## config.mk

```make
export PLATFORM = asap7
export DESIGN_NAME = lsu_mem_if
export DESIGN_NICKNAME = d
export VERILOG_FILES = /design/src/rtl/lsu_mem_if.sv
export SDC_FILE = /design/constraint.sdc
export NUM_CORES = 1
export LEC_CHECK = 0
export ABC_AREA = 1
export BUFFER_PORTS_ARGS = -buffer_cell BUFx2_ASAP7_75t_R
export CAP_MARGIN = 30
export CORE_MARGIN = 1
export CORE_UTILIZATION = 55
export CORNER = WC
export CTS_CLUSTER_SIZE = 24
export DETAILED_ROUTE_END_ITERATION = 10
export PLACE_DENSITY = 0.79
export SYNTH_ARGS = -nofsm -noshare
export SYNTH_HDL_FRONTEND = slang
export SYNTH_SLANG_ARGS = --single-unit
```

## constraint.sdc

```tcl
# times in ps, capacitances in fF
create_clock -name clk -period 945 [get_ports clk]
set_clock_uncertainty 20 [all_clocks]
set_input_delay 94.5 -clock clk [delete_from_list [all_inputs] [get_ports clk]]
set_output_delay 94.5 -clock clk [all_outputs]
set_load 3 [all_outputs]
```

## src/rtl/lsu_mem_if.sv

```systemverilog
`default_nettype none
// ============================================================================
//  Module      : lsu_mem_if
//  Description : Load/store unit between the MEM-stage pipeline register and
//                a word-wide data memory. One request at a time over a
//                valid/ready handshake; byte/half/word loads with sign or
//                zero extension; sub-word stores as read-modify-write.
//                Optional feature macro: LSU_MISALIGN_TRAP_EN
//                  defined   : misaligned half/word requests return an
//                              exception response with no memory access.
//                  undefined : offending low address bits are cleared and
//                              the access proceeds normally.
//  Revision    : 1.0 - initial release
// ============================================================================
module lsu_mem_if #(
    parameter int MEM_AW = 12
) (
    input  logic              clk,
    input  logic              rst,
    input  logic              req_valid,
    output logic              req_ready,
    input  logic              req_we,
    input  logic [1:0]        req_size,
    input  logic              req_unsigned,
    input  logic [31:0]       req_addr,
    input  logic [31:0]       req_wdata,
    output logic              resp_valid,
    output logic [31:0]       resp_rdata,
    output logic              resp_exc,
    output logic [MEM_AW-1:0] mem_addr,
    output logic              mem_re,
    output logic              mem_we,
    output logic [31:0]       mem_wdata,
    input  logic [31:0]       mem_rdata
);

    typedef enum logic [1:0] {
        ST_IDLE = 2'd0,
        ST_RD   = 2'd1,
        ST_RDW  = 2'd2,
        ST_WR   = 2'd3
    } state_t;

    localparam logic [1:0] c_SIZE_BYTE = 2'b00;
    localparam logic [1:0] c_SIZE_HALF = 2'b01;

    state_t             r_state;
    state_t             w_state_nxt;

    // Latched request fields, held for the whole operation
    logic               r_we;
    logic [1:0]         r_size;
    logic               r_unsigned;
    logic [MEM_AW-1:0]  r_word_addr;
    logic [1:0]         r_lane;
    logic [15:0]        r_wdata_lo;
    logic [31:0]        r_wbuf;

    logic               r_resp_valid;
    logic               r_resp_exc;
    logic [31:0]        r_resp_rdata;

    logic               w_accept;
    logic               w_size_word;
    logic               w_size_half;
    logic               w_misalign;
    logic [1:0]         w_lane_in;
    logic [7:0]         w_lane_byte;
    logic [15:0]        w_lane_half;
    logic [31:0]        w_load_data;
    logic [31:0]        w_merge;

    // Address bits above the memory window only wrap; they carry no meaning
    logic               w_unused_addr_hi;
    assign w_unused_addr_hi = ^req_addr[31:MEM_AW+2];

    assign w_accept    = req_valid && (r_state == ST_IDLE);
    assign w_size_word = req_size[1];
    assign w_size_half = (req_size == c_SIZE_HALF);

`ifdef LSU_MISALIGN_TRAP_EN
    // Misaligned half/word requests are reported, never executed
    assign w_misalign = w_accept &&
                        ((w_size_half && req_addr[0]) ||
                         (w_size_word && (req_addr[1:0] != 2'b00)));
    assign w_lane_in  = req_addr[1:0];
`else
    // Misalignment is silently repaired by clearing the offending lane bits
    assign w_misalign   = 1'b0;
    assign w_lane_in[1] = req_addr[1] & ~w_size_word;
    assign w_lane_in[0] = req_addr[0] & ~(w_size_word | w_size_half);
`endif

    // State register; asynchronous reset abandons any operation in flight
    always_ff @(posedge clk or negedge rst) begin
        if (!rst) begin
            r_state <= ST_IDLE;
        end else begin
            r_state <= w_state_nxt;
        end
    end

    // Next-state decode
    always_comb begin
        w_state_nxt = r_state;
        case (r_state)
            ST_IDLE: begin
                if (w_accept && !w_misalign) begin
                    if (req_we && w_size_word) begin
                        w_state_nxt = ST_WR;
                    end else begin
                        w_state_nxt = ST_RD;
                    end
                end
            end
            ST_RD:   w_state_nxt = ST_RDW;
            ST_RDW:  w_state_nxt = r_we ? ST_WR : ST_IDLE;
            ST_WR:   w_state_nxt = ST_IDLE;
            default: w_state_nxt = ST_IDLE;
        endcase
    end

    // Lane extraction and extension of the returned memory word
    always_comb begin
        w_lane_byte = mem_rdata[7:0];
        case (r_lane)
            2'd0:    w_lane_byte = mem_rdata[7:0];
            2'd1:    w_lane_byte = mem_rdata[15:8];
            2'd2:    w_lane_byte = mem_rdata[23:16];
            default: w_lane_byte = mem_rdata[31:24];
        endcase
        w_lane_half = r_lane[1] ? mem_rdata[31:16] : mem_rdata[15:0];

        if (r_size[1]) begin
            w_load_data = mem_rdata;
        end else if (r_size == c_SIZE_HALF) begin
            w_load_data = {{16{w_lane_half[15] & ~r_unsigned}}, w_lane_half};
        end else begin
            w_load_data = {{24{w_lane_byte[7] & ~r_unsigned}}, w_lane_byte};
        end
    end

    // Read-modify-write merge of store data into the target lane(s)
    always_comb begin
        w_merge = mem_rdata;
        if (r_size == c_SIZE_BYTE) begin
            case (r_lane)
                2'd0:    w_merge[7:0]   = r_wdata_lo[7:0];
                2'd1:    w_merge[15:8]  = r_wdata_lo[7:0];
                2'd2:    w_merge[23:16] = r_wdata_lo[7:0];
                default: w_merge[31:24] = r_wdata_lo[7:0];
            endcase
        end else if (r_size == c_SIZE_HALF) begin
            if (r_lane[1]) begin
                w_merge[31:16] = r_wdata_lo;
            end else begin
                w_merge[15:0]  = r_wdata_lo;
            end
        end
    end

    // Request latching, write buffer and response registers
    always_ff @(posedge clk or negedge rst) begin
        if (!rst) begin
            r_we         <= 1'b0;
            r_size       <= 2'b00;
            r_unsigned   <= 1'b0;
            r_word_addr  <= '0;
            r_lane       <= 2'b00;
            r_wdata_lo   <= 16'h0000;
            r_wbuf       <= 32'h0000_0000;
            r_resp_valid <= 1'b0;
            r_resp_exc   <= 1'b0;
            r_resp_rdata <= 32'h0000_0000;
        end else begin
            r_resp_valid <= 1'b0;
            r_resp_exc   <= 1'b0;
            case (r_state)
                ST_IDLE: begin
                    if (w_accept) begin
                        r_we        <= req_we;
                        r_size      <= req_size;
                        r_unsigned  <= req_unsigned;
                        r_word_addr <= req_addr[MEM_AW+1:2];
                        r_lane      <= w_lane_in;
                        r_wdata_lo  <= req_wdata[15:0];
                        if (w_misalign) begin
                            r_resp_valid <= 1'b1;
                            r_resp_exc   <= 1'b1;
                        end else if (req_we && w_size_word) begin
                            r_wbuf <= req_wdata;
                        end
                    end
                end
                ST_RDW: begin
                    if (r_we) begin
                        r_wbuf <= w_merge;
                    end else begin
                        r_resp_rdata <= w_load_data;
                        r_resp_valid <= 1'b1;
                    end
                end
                ST_WR: begin
                    r_resp_valid <= 1'b1;
                end
                default: begin
                end
            endcase
        end
    end

    // Strobes depend on state alone so reset removes them immediately
    assign req_ready  = (r_state == ST_IDLE);
    assign mem_re     = (r_state == ST_RD);
    assign mem_we     = (r_state == ST_WR);
    assign mem_addr   = r_word_addr;
    assign mem_wdata  = r_wbuf;
    assign resp_valid = r_resp_valid;
    assign resp_exc   = r_resp_exc;
    assign resp_rdata = r_resp_rdata;

endmodule
`default_nettype wire
```

==> impl_table.tex, run 1 <==
\begin{tabular}{lr}
\hline
Metric & Value \\
\hline
\multicolumn{2}{l}{\textbf{Synthesis}} \\
Number of instances in the synthesized netlist & 824 \\
Biggest area contributors in the synthesized netlist & DFFASRHQNx1 37\%, AOI21x1 11\%, AO21x1 8.8\% \\
Number of synthesized register bits & 101 \\
Most frequent cell after synthesis & INVx1 \\
Synthesized area per cell & 0.124 um\^{}2 \\
FFs w/ async S/R, synth & 1.00 \\
Top-area cell type share of the netlist area & 0.374 \\
Part of the Yosys area used for sequential elements & 0.374 \\
Leading register cell type out of synthesis & DFFASRHQNx1 \\
Top cells by count, synth & 120 x INVx1, 103 x AO21x1, 101 x DFFASRHQNx1 \\
Post-synth cell types & 29 \\
Synth Warn \# & 1 \\
Leading area contributor after synthesis & DFFASRHQNx1 \\
Summed instance area of the synthesized netlist & between 100 and 150 um\^{}2 \\
\multicolumn{2}{l}{\textbf{Floorplanning}} \\
Area enclosed by the die boundary & 245 um\^{}2 \\
Floorplan die height & approximately 16 um \\
Placement Rows & 50 \\
Initial core utilization & 0.557 \\
Die Width & 15.6 um \\
Number of I/O pins & 184 \\
Floorplan Core Area & between 150 and 200 um\^{}2 \\
\multicolumn{2}{l}{\textbf{Worst setup path}} \\
Critical Path End Type & flip-flop \\
Critical Path Stages & 9 \\
Worst reg2reg path depth & 9 \\
Number of buffer and inverter stages on the critical path & 4 \\
Worst Path Max Fanout & 49 \\
Largest delay share family, worst path & buffers and inverters \\
Required time reported for the critical path endpoint & 995 ps \\
Cell repeated most along the worst path & OAI21x1 \\
Biggest cell delay along the critical path & 123 ps \\
CP Cell Sequence & INVx1 -> NOR2x2 -> INVx2 -> OAI21x1 -> NAND2x2 -> BUFx6f -> INVx3 -> OAI21x1 -> OAI21x1 \\
Critical-path top delay cell & DFFASRHQNx1 \\
Class of the most critical setup path & reg2reg \\
Startpoint types & flip-flop \\
Worst endpoint data arrival time & 783 ps \\
\multicolumn{2}{l}{\textbf{Global route}} \\
Total congestion overflow & 0 \\
Overall track demand over capacity in global routing & 0.118 \\
Wire length of the first global-routing pass & 3.69 mm \\
Maximum number of pins on one net before global-route repair & 62 \\
Number of global-route vias before repair & 7328 \\
\multicolumn{2}{l}{\textbf{Placed design}} \\
HPWL after detailed placement & roughly 1.8 mm \\
Quantity of I/O buffers inserted on ports & 164 \\
Final weighted congestion in routability-driven placement & 0.622 \\
\multicolumn{2}{l}{\textbf{Clocking}} \\
CTS tree & done \\
Clock Pin Slew Worst Setup and Hold Paths & between 40 and 50 ps \\
Clock Tree Buf Depth & 2 \\
Count of clock tree sinks & between 100 and 150 \\
TritonCTS buffer count & 9 \\
Clock latency of the later-clocked register in the worst-skew pair & 99 ps \\
Post-CTS setup repair buffer count & 0 \\
Root buffer cell & BUFx4 \\
H-tree depth & 3 \\
\multicolumn{2}{l}{\textbf{Timing}} \\
Max-slew violation count & 0 \\
Hold Slack & -0.123 ps \\
Setup repair after global routing missed its margin & false \\
Max\_slew headroom & 0.147 \\
Final period demand of the worst path & between 700 and 800 ps \\
Final setup fails & 0 \\
Aggregate negative setup slack & 0 ps \\
Period Utilization, post-route & 0.776 \\
Timing-limited maximum frequency & about 1.4 GHz \\
Transition time at the pin with the least slew margin & 273 ps \\
Number of hold violations in the final report & 1 \\
\multicolumn{2}{l}{\textbf{Power and ir drop}} \\
Switching power total & $\sim$340 uW \\
Design internal power & 383 uW \\
Largest voltage drop on the vdd net & 1940 uV \\
Part of the power in the clock network & 0.076 \\
Combinational share of power & 0.618 \\
Sw frac & 0.469 \\
Sequential Power Share & 0.306 \\
Power per unit of standard cell area & about 5900 nW/um\^{}2 \\
Leakage power summed over all cells & 1.14 uW \\
\multicolumn{2}{l}{\textbf{Route}} \\
Count of unresolved DRC violations after routing & 0 \\
Number of DRC markers after the initial detailed-route iteration & 148 \\
First drt pass iteration count & 4 \\
Total via count in the routed design & 8085 \\
Count of antenna-violating nets left after detailed routing & 0 \\
Average wire per cell in the routed design & 1.99 um \\
Detail-routed via count per cell & 6.75 \\
Total Routed Length & approximately 2.4 mm \\
\multicolumn{2}{l}{\textbf{Final layout}} \\
Ratio of cells with drive above 1 in the final layout & 0.318 \\
Net count, final & 1195 \\
Layout area overhead & 19.4\% \\
Antenna fix cells & 0 \\
Count of fill cells added during filler insertion & 1087 \\
\multicolumn{2}{l}{\textbf{Status}} \\
Result of the run & complete, but fails checks \\
Failing checks & hold timing \\
\multicolumn{2}{l}{\textbf{Min path}} \\
Class of the tightest hold or removal check & in2async \\
\multicolumn{2}{l}{\textbf{Job}} \\
Maxcap violations & 0 \\
\hline
\end{tabular}
-- power groups by stage --
stage	clock [uW]	combinational [uW]	sequential, uW
global route	58.4	468	224
global placement	0	439	222
CTS	55.3	446	220
finish	54.6	447	221
floorplan	0	390	204
detailed placement	0	443	224
-- routing by layer --
| metal | vias to the layer above | global-route usage | wire [um] |
|---|---|---|---|
| M3 | 587 | 0.237 | 1170 |
| M5 | 2 | 0.0408 | 111 |
| M2 | 4307 | 0.270 | 831 |
| M7 | - | 0 | 0 |
| M6 | 0 | 0 | 0 |
| M1 | 3080 | - | - |
| M4 | 109 | 0.0301 | 263 |
-- layout make-up --
| class | count | area, um^2 | share of cell area |
|---|---|---|---|
| well taps | 100 | 2.92 | 0.0239 |
| repair buffers | 222 | 16.3 | 0.134 |
| flip-flops and latches | 101 | 38.3 | 0.313 |
| inverters | 125 | 5.60 | 0.0458 |
| clock inverters | 6 | 0.569 | 0.00465 |
| tie cells | 102 | 4.46 | 0.0365 |
| multi-input cells | 531 | 52.9 | 0.433 |
| clock buffers | 10 | 1.09 | 0.00895 |
-- kinds of logic (layout without fill, tap and decap cells) --
family | Yosys count | in the layout | synth area share
compound gates | 333 | 333 | 0.346
buf+inv | 190 | 363 | 0.107
flops | 101 | 101 | 0.374
other cells | 2 | 102 | 0.000855
simple gates | 198 | 198 | 0.171
-- cell usage in the layout, fill, tap and decap left out, types with 56 or more instances in the layout --
master	count
NOR2x1	81
TIEHIx1	101
BUFx2	218
OA21x2	56
NAND2x1	60
AOI21x1	93
INVx1	118
AO21x1	103
DFFASRHQNx1	101
OAI21x1	64
-- final timing paths --
kind / endpoint / from / slack [ps]
worst max-delay path: mem_wdata[30]$_DFFE_PN0P_ / r_state[0]$_DFFE_PN0P_ / 211
worst min-delay path: r_state[1]$_DFFE_PN0P_ / rst / -0.1
worst max register to register: mem_wdata[30]$_DFFE_PN0P_ / r_state[0]$_DFFE_PN0P_ / 211
worst min register to register: resp_rdata[30]$_DFFE_PN0P_ / resp_rdata[30]$_DFFE_PN0P_ / 81
max in group asynchronous: resp_rdata[22]$_DFFE_PN0P_ / rst / 710
min in group clk: r_lane[0]$_DFFE_PN0P_ / req_addr[0] / 11
-- registers in the layout (all words and copies together) (netlist names) --
name        count
mem_addr       12
r_lane          2
resp_valid      1
r_wdata_lo     16
mem_wdata      32
r_unsigned      1
resp_rdata     32
r_size          2
r_we            1
r_state         2
-- per-stage QoR --
stage          area, um^2  cells  setup slack (ps)  power, uW  utilization
3_3_place_gp          117   1133               244        662        0.637
3_5_place_dp          117   1133               238        667        0.637
6_report              122   1197               211        722        0.665
5_1_grt               122   1197               186        751        0.665
2_1_floorplan         107    924               485        594            -
4_1_cts               122   1189               233        722        0.662
-- repair_timing --
item	4_1_cts	5_1_grt
resized for setup	0	0
hold endpoints to repair	43	9
endpoints found under the setup margin	0	0
hold buffers	40	8
(Power assumes the default switching activity.)
==> run 2: changes to the inputs <==
Clock period 945 ps to 700 ps, I/O delays scaled along.
==> run 2 against run 1 <==
Effect of this change: the run now ends clean; register-to-register slack worse by 120 ps; sequential share of layout area down 1.0 points; routed wire length up 3.6%; sequential power up 35%; global-route usage grew 0.34 points; cell count rose by 4.7%; non-clock buffer count is 56 higher; critical endpoint is now resp_rdata[20]$_DFFE_PN0P_.
==> impl_table.tex, run 2 (synthesis gave the netlist of run 1 again) <==
\begin{tabular}{lr}
\hline
Metric & Value \\
\hline
\multicolumn{2}{l}{\textbf{Timing}} \\
Final setup fails & 0 (unchanged) \\
Setup repair after global routing missed its margin & false \\
Max\_slew headroom & 0.175 (+0.0276) \\
Max-slew violation count & 0 (unchanged) \\
Hold Slack & 2.79 ps (+2.91 ps) \\
Period Utilization, post-route & 0.875 (+0.0987) \\
Aggregate negative setup slack & 0 ps (unchanged) \\
Timing-limited maximum frequency & 1.63 GHz (+20\%) \\
Number of hold violations in the final report & 0 (-1) \\
Transition time at the pin with the least slew margin & 264 ps (-8.83 ps) \\
Final period demand of the worst path & 613 ps (-121 ps) \\
\multicolumn{2}{l}{\textbf{Placed design}} \\
Quantity of I/O buffers inserted on ports & 164 (unchanged) \\
Final weighted congestion in routability-driven placement & 0.622 (about the same) \\
HPWL after detailed placement & 1.81 mm (-0.22\%) \\
\multicolumn{2}{l}{\textbf{Worst setup path}} \\
Reg2Reg Setup Slack & 87 ps (-124 ps) \\
Critical-path top delay cell & DFFASRHQNx1 \\
R2r endpoint & resp\_rdata[20]\$\_DFFE\_PN0P\_ \\
Worst Path Max Fanout & 16 (-67\%) \\
Required time reported for the critical path endpoint & 770 ps (-224 ps) \\
Cell repeated most along the worst path & NAND2x1 \\
Biggest cell delay along the critical path & 165 ps (+43 ps) \\
CP Cell Sequence & INVx1 -> NAND2x1 -> NAND2x1 -> OAI21x1 -> AO21x1 -> AOI21x1 \\
Largest delay share family, worst path & compound AO/OA/AOI/OAI gates \\
Reg2Reg Launch Point & r\_lane[1]\$\_DFFE\_PN0P\_ \\
Number of buffer and inverter stages on the critical path & 1 (-3) \\
Worst reg2reg path depth & 6 (-3) \\
Startpoint types & flip-flop \\
Worst endpoint data arrival time & 683 ps (-100 ps) \\
Class of the most critical setup path & reg2reg \\
Critical Path End Type & flip-flop \\
\multicolumn{2}{l}{\textbf{Status}} \\
Result of the run & finished, final reports clean \\
\multicolumn{2}{l}{\textbf{Route}} \\
Total via count in the routed design & 8286 (+2.5\%) \\
Average wire per cell in the routed design & 1.96 um (-1.1\%) \\
First drt pass iteration count & 5 (+1) \\
Amount of wire on M4 after detailed routing & 266 um (+1.1\%) \\
Total Routed Length & 2.46 mm (+3.6\%) \\
M2 routed wirelength after detailed routing & 858 um (+3.2\%) \\
Detail-routed via count per cell & 6.61 (-2.1\%) \\
Number of DRC markers after the initial detailed-route iteration & 183 (+24\%) \\
Count of antenna-violating nets left after detailed routing & 0 (unchanged) \\
M3 routed wirelength & 1.24 mm (+6.3\%) \\
Count of unresolved DRC violations after routing & 0 (unchanged) \\
\multicolumn{2}{l}{\textbf{Clocking}} \\
Root buffer cell & BUFx4 \\
Post-CTS setup repair buffer count & 0 (unchanged) \\
Clock latency of the later-clocked register in the worst-skew pair & 100 ps (about the same) \\
CTS tree & done \\
Count of clock tree sinks & 101 (unchanged) \\
Clock Tree Buf Depth & 2 (unchanged) \\
Clock Pin Slew Worst Setup and Hold Paths & 44 ps (-3 ps) \\
H-tree depth & 3 (unchanged) \\
TritonCTS buffer count & 9 (unchanged) \\
\multicolumn{2}{l}{\textbf{Global route}} \\
Overall track demand over capacity in global routing & 0.121 (+0.00340) \\
Maximum number of pins on one net before global-route repair & 65 (+4.8\%) \\
Total congestion overflow & 0 (unchanged) \\
Wire length of the first global-routing pass & 3.80 mm (+3.0\%) \\
Number of global-route vias before repair & 7659 (+4.5\%) \\
\multicolumn{2}{l}{\textbf{Floorplanning}} \\
Die Width & 15.6 um (unchanged) \\
Initial core utilization & 0.557 (unchanged) \\
Number of I/O pins & 184 (unchanged) \\
Area enclosed by the die boundary & 245 um\^{}2 (unchanged) \\
Floorplan Core Area & 184 um\^{}2 (unchanged) \\
Floorplan die height & 15.6 um (unchanged) \\
Placement Rows & 50 (unchanged) \\
\multicolumn{2}{l}{\textbf{Job}} \\
Maxcap violations & 0 (unchanged) \\
\multicolumn{2}{l}{\textbf{Min path}} \\
Class of the tightest hold or removal check & in2async \\
\multicolumn{2}{l}{\textbf{Final layout}} \\
Leading cell types in the layout, fill and taps excluded & 273 x BUFx2, 118 x INVx1, 103 x AO21x1 \\
Ratio of cells with drive above 1 in the final layout & 0.351 (+0.0331) \\
Antenna fix cells & 0 (unchanged) \\
Net count, final & 1251 (+4.7\%) \\
Layout area overhead & 23.5\% \\
Most common cell after layout, fill and taps aside & BUFx2 \\
\multicolumn{2}{l}{\textbf{Power and ir drop}} \\
Leakage power summed over all cells & 1.19 uW (+5.1\%) \\
Largest voltage drop on the vdd net & 2990 uV (+54\%) \\
Power per unit of standard cell area & 7780 nW/um\^{}2 (+32\%) \\
\hline
\end{tabular}
## run 2: worst max path at each step
stage	start	end	depth (start not counted)
floorplan	r_size[0]$_DFFE_PN0P_	mem_wdata[30]$_DFFE_PN0P_	8
global placement	r_lane[1]$_DFFE_PN0P_	resp_rdata[19]$_DFFE_PN0P_	5
detailed placement	r_lane[1]$_DFFE_PN0P_	resp_rdata[28]$_DFFE_PN0P_	5
CTS	r_lane[1]$_DFFE_PN0P_	resp_rdata[17]$_DFFE_PN0P_	5
global route	r_lane[1]$_DFFE_PN0P_	resp_rdata[25]$_DFFE_PN0P_	5
finish	r_lane[1]$_DFFE_PN0P_	resp_rdata[20]$_DFFE_PN0P_	6
## run 2: where the power goes
| group | leakage (uW) | total, uW | switching (uW) | internal [uW] |
|---|---|---|---|---|
| clock | 0.0292 | 76.0 | 48.0 | 27.9 |
| combinational | 0.913 | 609 | 351 | 257 |
| sequential | 0.251 | 298 | 60.9 | 237 |
| total | 1.19 | 983 | 460 | 522 |
## run 2: through the flow
stage               setup WS, ps  area (um^2)   util  instances  total power, uW
CTS                         90.8          124  0.676       1224              980
detailed placement          94.6          117  0.639       1137              900
global placement            96.6          117  0.639       1137              894
finish                      87.4          126  0.688       1253              983
floorplan                    240          107      -        924              801
global route                65.5          126  0.688       1253             1020
## run 2: routing by layer
| metal | share of wire | track usage |
|---|---|---|
| M2 | 0.35 | 0.278 |
| M3 | 0.51 | 0.250 |
| M4 | 0.11 | 0.0316 |
| M5 | 0.037 | 0.0330 |
| M6 | 0 | 0 |
| M7 | 0 | 0 |
## run 2: area by class of cell
| type | count | area (um^2) |
|---|---|---|
| tie cells | 102 | 4.46 |
| multi-input cells | 531 | 52.9 |
| repair buffers | 278 | 20.4 |
| well taps | 100 | 2.92 |
| clock inverters | 5 | 0.525 |
| fillers | 1048 | 57.4 |
| clock buffers | 11 | 1.20 |
| inverters | 125 | 5.60 |
| flip-flops and latches | 101 | 38.3 |
## run 2: worst reg2reg max path: stages, from the launching register on
cell         delay, ps
DFFASRHQNx1        165
INVx1               95
NAND2x1             39
NAND2x1             21
OAI21x1             72
AO21x1             151
AOI21x1             44
## run 2: what timing repair did
item,4_1_cts,5_1_grt
gates resized for setup,0,0
hold buffers,71,29
hold endpoints to repair,102,34
endpoints found under the setup margin,0,0
